[config.mk]
export PLATFORM = asap7
export DESIGN_NAME = bit_counter_param
export DESIGN_NICKNAME = d
export VERILOG_FILES = /design/src/rtl/bit_counter_pkg.sv /design/src/rtl/bc_chunk_scan.sv /design/src/rtl/bit_counter_param.sv
export SDC_FILE = /design/constraint.sdc
export NUM_CORES = 1
export LEC_CHECK = 0
export ABC_AREA = 1
export BUFFER_PORTS_ARGS = -buffer_cell BUFx2_ASAP7_75t_R
export CORE_MARGIN = 0.75
export CORE_UTILIZATION = 60
export CORNER = BC
export CTS_BUF_LIST = BUFx8_ASAP7_75t_R
export CTS_CLUSTER_SIZE = 20
export DETAILED_ROUTE_END_ITERATION = 12
export HOLD_SLACK_MARGIN = 10.0
export PLACE_DENSITY = 0.92
export SLEW_MARGIN = 20
export SYNTH_ARGS = -nofsm -noshare
export SYNTH_HDL_FRONTEND = slang
export SYNTH_SLANG_ARGS = --single-unit
[constraint.sdc]
# times in ps, capacitances in fF
create_clock -name clk -period 260 [get_ports clk]
set_clock_uncertainty 20 [all_clocks]
set_input_delay 52 -clock clk [delete_from_list [all_inputs] [get_ports clk]]
set_output_delay 52 -clock clk [all_outputs]
set_load 10 [all_outputs]
[src/rtl/bit_counter_pkg.sv]
// Shared types and mode encodings for the parametrised bit counter.
package bit_counter_pkg;

    localparam logic [1:0] MODE_ENC_ONES  = 2'b00;
    localparam logic [1:0] MODE_ENC_ZEROS = 2'b01;
    localparam logic [1:0] MODE_ENC_LZ    = 2'b10;
    localparam logic [1:0] MODE_ENC_TZ    = 2'b11;

    typedef enum logic [1:0] {
        MODE_ONES  = MODE_ENC_ONES,
        MODE_ZEROS = MODE_ENC_ZEROS,
        MODE_LZ    = MODE_ENC_LZ,
        MODE_TZ    = MODE_ENC_TZ
    } mode_t;

    typedef enum logic [1:0] {
        IDLE  = 2'b00,
        COUNT = 2'b01,
        DONE  = 2'b10
    } state_t;

endpackage

[src/rtl/bc_chunk_scan.sv]
// Combinational scan of one chunk: popcount, MSB-first leading zeros, any-one flag.
module bc_chunk_scan #(
    parameter int BITS_PER_CYC = 1,
    localparam int PC_W = $clog2(BITS_PER_CYC + 1)
) (
    input  logic [BITS_PER_CYC-1:0] chunk_i,
    output logic [PC_W-1:0]         pop_o,
    output logic [PC_W-1:0]         lz_o,
    output logic                    has_one_o
);

    always_comb begin
        pop_o     = '0;
        lz_o      = PC_W'(BITS_PER_CYC);
        has_one_o = 1'b0;
        for (int unsigned j = 0; j < BITS_PER_CYC; j++) begin
            if (chunk_i[j]) begin
                pop_o = pop_o + PC_W'(1);
            end
        end
        // j walks from the MSB down; the first set bit fixes the leading-zero count
        for (int unsigned j = 0; j < BITS_PER_CYC; j++) begin
            if (!has_one_o && chunk_i[BITS_PER_CYC-1-j]) begin
                lz_o      = PC_W'(j);
                has_one_o = 1'b1;
            end
        end
    end

endmodule

[src/rtl/bit_counter_param.sv]
// Multi-cycle bit counter: ones, zeros, leading or trailing zeros of a DATA_W word,
// scanned BITS_PER_CYC bits per clock behind a Valid/Ready handshake.
module bit_counter_param
    import bit_counter_pkg::*;
#(
    parameter int DATA_W       = 8,
    parameter int BITS_PER_CYC = 1,
    localparam int CNT_W       = $clog2(DATA_W + 1)
) (
    input  logic              clk,
    input  logic              rst,
    input  logic              Valid,
    input  logic [1:0]        Mode,
    input  logic [DATA_W-1:0] DataIn,
    output logic              Ready,
    output logic [CNT_W-1:0]  DataOut
);

    localparam int N     = DATA_W / BITS_PER_CYC;
    localparam int IDX_W = (N > 1) ? $clog2(N) : 1;
    localparam int PC_W  = $clog2(BITS_PER_CYC + 1);

    state_t              state_q;
    mode_t               mode_q;
    logic [DATA_W-1:0]   shreg_q;
    logic [CNT_W-1:0]    cnt_q;
    logic [IDX_W-1:0]    idx_q;
    logic [CNT_W-1:0]    dout_q;
    logic                ready_q;

    logic [DATA_W-1:0]   shreg_d;
    logic [CNT_W-1:0]    cnt_d;
    logic [PC_W-1:0]     pop;
    logic [PC_W-1:0]     lz;
    logic [PC_W-1:0]     add;
    logic                has_one;
    logic                last;

    bc_chunk_scan #(
        .BITS_PER_CYC(BITS_PER_CYC)
    ) u_scan (
        .chunk_i   (shreg_q[DATA_W-1 -: BITS_PER_CYC]),
        .pop_o     (pop),
        .lz_o      (lz),
        .has_one_o (has_one)
    );

    // Trailing zeros are loaded bit-reversed so the scan only ever counts from the MSB
    always_comb begin
        shreg_d = DataIn;
        if (mode_t'(Mode) == MODE_TZ) begin
            for (int unsigned j = 0; j < DATA_W; j++) begin
                shreg_d[j] = DataIn[DATA_W-1-j];
            end
        end
    end

    always_comb begin
        add = lz;
        case (mode_q)
            MODE_ONES:  add = pop;
            MODE_ZEROS: add = PC_W'(BITS_PER_CYC) - pop;
            default:    add = lz;
        endcase
        cnt_d = cnt_q + CNT_W'(add);
        last  = (idx_q == IDX_W'(N - 1)) ||
                (((mode_q == MODE_LZ) || (mode_q == MODE_TZ)) && has_one);
    end

    always_ff @(posedge clk or posedge rst) begin
        if (rst) begin
            state_q <= IDLE;
            mode_q  <= MODE_ONES;
            shreg_q <= '0;
            cnt_q   <= '0;
            idx_q   <= '0;
            dout_q  <= '0;
            ready_q <= 1'b0;
        end else begin
            case (state_q)
                IDLE, DONE: begin
                    if (Valid) begin
                        mode_q  <= mode_t'(Mode);
                        shreg_q <= shreg_d;
                        cnt_q   <= '0;
                        idx_q   <= '0;
                        ready_q <= 1'b0;
                        state_q <= COUNT;
                    end
                end
                COUNT: begin
                    cnt_q   <= cnt_d;
                    shreg_q <= shreg_q << BITS_PER_CYC;
                    idx_q   <= idx_q + IDX_W'(1);
                    if (last) begin
                        dout_q  <= cnt_d;
                        ready_q <= 1'b1;
                        state_q <= DONE;
                    end
                end
                default: begin
                    ready_q <= 1'b0;
                    state_q <= IDLE;
                end
            endcase
        end
    end

    assign Ready   = ready_q;
    assign DataOut = dout_q;

endmodule

# --- After elaboration in Yosys (flattened, before gate mapping) ---
# Cells that the tools add are included.
# Widths: inputs -> output; s select.
classes:
  addsub: 3
  n_eq_ne: 9
  n_mux: 16
  reduce_logical: 11
op_table:
  columns: ["cell", "n"]
  rows:
  - ["$mux 8", 2]
  - ["$pmux 8 s2", 1]
  - ["$eq 2x2->1 const B", 4]
  - ["$pmux 4 s2", 1]
  - ["$reduce_and 2->1", 4]
  - ["$pmux 3 s2", 1]
  - ["$add 4x1->4", 1]
  - ["$eq 2x1->1 const B", 2]
  - ["$logic_not 2->1", 2]
  - ["$mux 1", 4]
  - ["$mux 2", 2]
  - ["$mux 4", 1]
  - ["$ne 2x2->1 const B", 2]
  - ["$pmux 1 s2", 2]
  - ["$pmux 2 s2", 1]
  - ["$add 3x1->3 const B", 1]
  - ["$eq 3x3->1 const B", 1]
  - ["$mux 3", 1]
  - ["$logic_or 1x1->1", 2]
  - ["$reduce_bool 2->1", 1]
  - ["$reduce_or 2->1", 1]
  - ["$logic_and 1x1->1", 1]
  - ["$sub 1x1->1 const A", 1]
totals:
  reg_bits: 24
  inputBits: 13
  out_inout_bits: 5
  wordCells: 46

# --- Longest topological paths before layout ---
# Gate-level depths: netlist (run 1).
depth:
  word_depth: 6
  mapped_depth: 7
  ltp_nobuf: 6

# --- Modules after synthesis ---
# From an unflattened synthesis (run 1), not the netlist that was laid out.
hier_totals:
  hier_cells: 144
  hier_area_um2: 19.829
modules_own_cells:
  columns: ["module", "n_inst", "cells_per_inst", "area_per_inst_um2", "seq_area_each_um2"]
  rows:
  - ["bit_counter_param", 1, 141, 19.610, 8.719]
  - ["bc_chunk_scan", 1, 3, 0.219, 0.000]

# --- Worst setup path after synthesis (run 1) ---
# OpenSTA, ideal clock, no wires.
synth_path:
  path_kind: "reg2reg"
  startpoint: "register state_q[1]"
  endpoint: "register cnt_q[2]"
  setup_time_ps: 15.3
  t_arrival_ps: 155.1
  required_ps: 224.7
  path_slack_ps: 69.6
  path_stages_with_launch: 7
  path_buffers: 0
  synth_period_minus_slack_ps: 190.4
  path_cell_list: "DFFASRHQNx1 > INVx6 > NOR2x2 > NOR2x2 > INVx1 > OR2x2 > OAI21x1"
synth_via:
  elab_chain_len: 4
  elab_cells_between_ends: 8
  cone_classes: "eq/ne: 3; mux: 1; reduce/logical: 4"
synth_rtl:
  columns: ["element", "line", "rtl"]
  rows:
  - ["from (decl)", "bit_counter_param.sv:23", "state_t state_q;"]
  - ["from (signal assigned)", "bit_counter_param.sv:72", "state_q <= IDLE;"]
  - ["from (signal assigned)", "bit_counter_param.sv:88", "state_q <= COUNT;"]
  - ["from (signal assigned)", "bit_counter_param.sv:98", "state_q <= DONE;"]
  - ["$eq 2x2->1 or $logic_not 2->1 (tied branches)", "bit_counter_param.sv:80", "case (state_q)"]
  - ["$reduce_or 2->1", "bit_counter_param.sv:80", null]
  - ["$ne 2x2->1 (no line) or $reduce_bool 2->1 (tied branches)", null, null]
  - ["$reduce_and 2->1 (no line)", null, null]
  - ["to (signal assigned)", "bit_counter_param.sv:92", "cnt_q <= cnt_d;"]
  - ["to (decl)", "bit_counter_param.sv:26", "logic [CNT_W-1:0] cnt_q;"]
# Several ways; a longest one is shown, not always the timed one.
# A chain may end at the register's enable or synchronous reset.

==> results of run 1 <==
==> cells in the final DEF (no fill, tap or decap), drive strengths merged, types with 4 or more instances in the layout <==
cell,netlist,layout
TIEHI,1,23
NOR2,11,11
BUF,4,21
OA21,8,8
AND3,7,7
AO21,6,6
AO221,7,7
INV,34,35
AOI21,4,4
OAI21,8,8
DFFASRHQN,23,23
NAND2,18,18
==> final timing paths <==
kind | endpoint | startpoint | cells past startpoint
max | Ready | state_q[1] | 2
max reg2reg | cnt_q[2] | state_q[1] | 6
min | mode_q[1] | Mode[1] | 2
min in group asynchronous | shreg_q[2] | rst | 2
min reg2reg | shreg_q[0] | shreg_q[0] | 2
max in group asynchronous | idx_q[2] | rst | 2
==> cells by family after synthesis <==
family | after synthesis | share of synthesized area [%]
xor+xnor | 3 | 2.43
buf+inv | 38 | 10.2
other cells | 1 | 0.221
compound gates | 38 | 22.7
simple gates | 42 | 20.4
flops | 23 | 44.0
==> cell usage after synthesis (all sizes together) <==
library cell	n	share of area, %
AND3	7	3.1
XNOR2	1	0.81
OA21	8	4.1
INV	34	8.0
OR2	1	0.44
NOR2	11	5.4
AND2	3	1.6
DFFASRHQN	23	44
OAI21	8	4.7
TIEHI	1	0.22
AO32	3	1.8
OAI22	1	0.74
BUF	4	2.2
AO221	7	5.7
AOI21	4	2.4
NAND2	18	8.2
XOR2	2	1.6
AO21	6	2.6
AO22	1	0.74
NAND3	2	1.6
==> flip-flops by register name (all words and copies together), names as in the netlist <==
register,cells
DataOut,4
cnt_q,4
idx_q,3
mode_q,2
shreg_q,8
state_q,2
==> report_power, final <==
| group | switching [mW] | total (mW) | internal [mW] |
|---|---|---|---|
| logic | 0.262 | 0.456 | 0.194 |
| clock network | 0.0404 | 0.0938 | 0.0534 |
| registers | 0.0675 | 0.293 | 0.225 |
==> routing by layer <==
| layer | global-route usage [%] | vias up | wire [um] |
|---|---|---|---|
| M3 | 19.4 | 81 | 176 |
| M7 | 0 | - | 0 |
| M4 | 1.88 | 17 | 28 |
| M1 | - | 521 | - |
| M5 | 2.86 | 0 | 10 |
| M6 | 0 | 0 | 0 |
| M2 | 19.0 | 730 | 114 |
==> final cells by class <==
| cell class | instances | area, sq um |
|---|---|---|
| clock buffers | 3 | 0.525 |
| multi-input cells | 83 | 9.04 |
| flip-flops and latches | 23 | 8.72 |
| clock inverters | 1 | 0.0437 |
| well taps | 42 | 1.22 |
| tie cells | 23 | 1.01 |
| inverters | 34 | 1.59 |
| fillers | 157 | 9.00 |
| repair buffers | 18 | 1.31 |
==> through the flow <==
step	power [mW]	instances
final	0.843	227
after floorplan	0.709	167
after global routing	0.874	227
after detailed placement	0.748	222
after global placement	0.736	222
after CTS	0.843	227
==> impl_results.md, run 1 <==
* Setup_tns at 0 ps
* Synth Register Bits at 23
* Gate Count Post-Synth at between 100 and 150
* Hold Crit Class: input pin to flop
* Final period util at a little over four fifths
* First-pass GRT wire length at 568 um
* DR DRC count at 0
* Final wirelength at around 330 um
* Setup bufs post-CTS at 0
* Area delta synth->final at 18.3%
* GPL Wtd Cong at roughly 0.5
* Largest delay contributor family on the critical path: flip-flops
* Flop-to-flop setup slack at roughly 53 ps
* # H-tree levels at 1
* Clock slew at reported path FFs at 12 ps
* DRT iter0 DRCs at 43
* RSZ-0062 raised after global routing: false
* GR Overflow Total at 0
* Final Max Tran Viols at 0
* WP data required at ~190 ps
* Vias in the first global route at roughly 1300
* Status: finished, final reports clean
* Post-CTS resize count at 0
* CP Cell Sequence: INVx6 > BUFx2
* Final min period at around 220 ps
* Cts bufs inserted at 3
* Post-layout util at between 70% and 80%
* Overall routing resource usage at approximately 8.8%
* Die area at around 53 sq um
* Post-DR vias/cell at between 5 and 6
* Die height at 7.25 um
* Post-DRT Antenna Nets at 0
* Maximum VDD drop at about 0.022 V
* DP Wirelength at 260 um
* CP max stage cell: DFFASRHQNx1
* CTS sink cnt at 23
* Post-DP Area at about 23 sq um
* Hold_buf cts at 1
* Crit path launch type: flop
* Die Span X at ~7.2 um
* CP Max Fanout at 8
* Final nets at 199
* Layout cell share with drive strength beyond 1 at 26.5%
* First drt pass iteration count at 2
* Setup WS pre-CTS at 57.9 ps
* Crit. End Element: output port
* Sequential share of the synthesized area at a little over two fifths
* Final non-filler cell area at 23.5 sq um
* Synthesis Warnings at 1
* Via count at about 1300
* Fmax achieved at about 4600 MHz
* CTS tree: built
* CORE AREA at roughly 32 sq um
* Diode count at 0
* # rows at 21
* Final hold vios at 0
* Max-cap violations at 0
* Clk buf depth at 2
* Buf/Inv on CP at 2
* Slew Limit Headroom at 56.7%
* Initial Util at about three fifths
* CP arrival at between 100 and 150 ps
* Largest net degree at the start of global routing at 24
* I/O Pins at 18
* Distinct cells, synth at 26
* Final setup margin at ~43 ps
* Cell Area, Synth at between 15 and 20 sq um
* Post-DR wirelength/cell at about 1.4 um
* Port-buffer cells at 17
* Worst slew pin tran at around 140 ps
* Setup violators final at 0
* WHS at between 10 and 15 ps
* Power Density at approximately 36000 mW/mm^2
* Clock latency on the worst-skew pair at 35 ps
* CTS root buffer: BUFx8
* Max incr delay on CP at approximately 67 ps
* Pleak at ~11 nW
* Crit Path Class: flop to output port
* Synth Area per Inst at about 0.14 sq um
Power figures use the tool's default switching activity.
==> inputs of run 2 (changes only) <==
==> constraint.sdc (replaced) <==
# times in ps, capacitances in fF
create_clock -name clk -period 211 [get_ports clk]
set_clock_uncertainty 20 [all_clocks]
set_input_delay 42.2 -clock clk [delete_from_list [all_inputs] [get_ports clk]]
set_output_delay 42.2 -clock clk [all_outputs]
set_load 10 [all_outputs]
==> impl_results.md, run 2 (synthesis gave the netlist of run 1 again) <==
* Final nets at between 200 and 250
* Die Span X at 7.25 um
* CTS tree: built
* Setup bufs post-CTS at 0
* Fmax achieved at 5160 MHz
* Setup_tns at 0 ps
* First-pass GRT wire length at slightly below 600 um
* Most frequent cells in the layout: INVx1, DFFASRHQNx1, TIEHIx1, BUFx2, NAND2x1
* Initial Util at between 60% and 70%
* WHS at 13.5 ps
* Final wirelength at around 350 um
* First drt pass iteration count at 2
* Crit Path Class: flop to flop
* Setup violators final at 0
* # rows at 21
* Post-DRT Antenna Nets at 0
* Post-DR vias/cell at ~6.1
* Final hold vios at 0
* Die height at 7.25 um
* GPL Wtd Cong at about 0.46
* Final non-filler cell area at approximately 24 sq um
* Most common cell after layout, fill and taps aside: INVx1
* Final period util at 91.8%
* Worst slew pin tran at between 100 and 150 ps
* # H-tree levels at 1
* Clock latency on the worst-skew pair at 35 ps
* Pleak at between 10 and 15 nW
* CP Cell Sequence: INVx6 > NOR2x2 > NOR2x2 > INVx1 > OR2x2 > OAI21x1
* DRT iter0 DRCs at 30
* Cts bufs inserted at 3
* Vias in the first global route at roughly 1300
* CTS sink cnt at 23
* Crit path launch type: flop
* CP arrival at 194 ps
* Clk buf depth at 2
* DR DRC count at 0
* Max incr delay on CP at approximately 56 ps
* CP max stage cell: DFFASRHQNx1
* RSZ-0062 raised after global routing: false
* CP Max Fanout at 13
* Final min period at 194 ps
* Layout cell share with drive strength beyond 1 at between 20 and 30%
* Power Density at 44000 mW/mm^2
* Area delta synth->final at 20.7%
* Die area at 52.5 sq um
* Buf/Inv on CP at 2
* Status: finished, final reports clean
* CORE AREA at 32.5 sq um
* Largest register by flop count: shreg_q
* Clock slew at reported path FFs at between 10 and 15 ps
* I/O Pins at 18
* Post-DR wirelength/cell at approximately 1.5 um
* Final Max Tran Viols at 0
* Slew Limit Headroom at between 50% and 60%
* Overall routing resource usage at under 10%
* DP Wirelength at around 280 um
* Cell repeated most along the worst path: NOR2x2
* Via count at 1413
* CTS root buffer: BUFx8
* Max-cap violations at 0
* Largest delay contributor family on the critical path: simple AND/OR/NAND/NOR gates
* Post-CTS resize count at 0
* Port-buffer cells at 17
* Largest net degree at the start of global routing at 24
* Post-DP Area at about 23 sq um
* WP data required at between 200 and 250 ps
* GR Overflow Total at 0
* Largest register FFs at 8
* Crit. End Element: flop
* Maximum VDD drop at about 0.026 V
* Hold Crit Class: input pin to flop
* Diode count at 0
run 2: changes by cell type in the layout (fill, tap and decap cells not counted), sizes merged:
cell  before  now
BUF       21   27
run 2: stage by stage:
step                total power, mW  utilization (%)  setup WS, ps  std cells
finish                         1.05             73.8          17.2        233
global route                   1.09             73.8          10.6        233
CTS                            1.05             73.8          17.8        233
detailed placement            0.937             71.1          21.2        225
global placement              0.918             71.1          26.6        225
floorplan                     0.873                -          20.6        167
run 2: final cells by class:
| cell class | count | area, sq um |
|---|---|---|
| Fill cell | 142 | 8.51 |
| Timing Repair Buffer | 24 | 1.79 |
| Inverter | 34 | 1.59 |
| Clock buffer | 3 | 0.525 |
| Tap cell | 42 | 1.22 |
| Clock inverter | 1 | 0.0437 |
| Tie cell | 23 | 1.01 |
| Multi-Input combinational cell | 83 | 9.04 |
| Sequential cell | 23 | 8.72 |
run 2: path summary, 6_finish.rpt:
kind / from / endpoint / slack, ps / depth (start not counted)
min in group asynchronous: rst / shreg_q[3] / 20 / 2
min reg2reg: shreg_q[0] / shreg_q[0] / 27 / 2
max reg2reg: state_q[1] / cnt_q[2] / 17 / 6
max: state_q[1] / cnt_q[2] / 17 / 6
min: Mode[0] / mode_q[0] / 14 / 3
max in group asynchronous: rst / cnt_q[2] / 128 / 2
run 2: routing by layer:
metal  vias up  part of all wire, %  track usage (%)  wire (um)
M1         533                    -                -          -
M2         778                   32             18.2        110
M3          81                   56             20.3        193
M4          21                  8.1             1.80         28
M5           0                  3.8             3.47         13
M6           0                    0                0          0
M7           -                    0                0          0
run 2: what timing repair did:
action / 4_1_cts / 5_1_grt
hold buffers: 4 / 0
setup endpoints to repair: 0 / 0
hold endpoints to repair: 3 / 0
run 2: where the power goes:
group          switching, mW  total, mW  leakage (nW)  internal (mW)
combinational          0.337      0.588          7.95          0.251
sequential            0.0725      0.350          2.61          0.278
clock                 0.0495      0.115         0.473         0.0657
total                  0.459       1.05          11.0          0.594
run 2: worst min-delay path: cells and delay by family:
kind / cells / cell delay [ps]
buffers and inverters: 2 / 23
AOI/OAI and AO/OA: 1 / 14
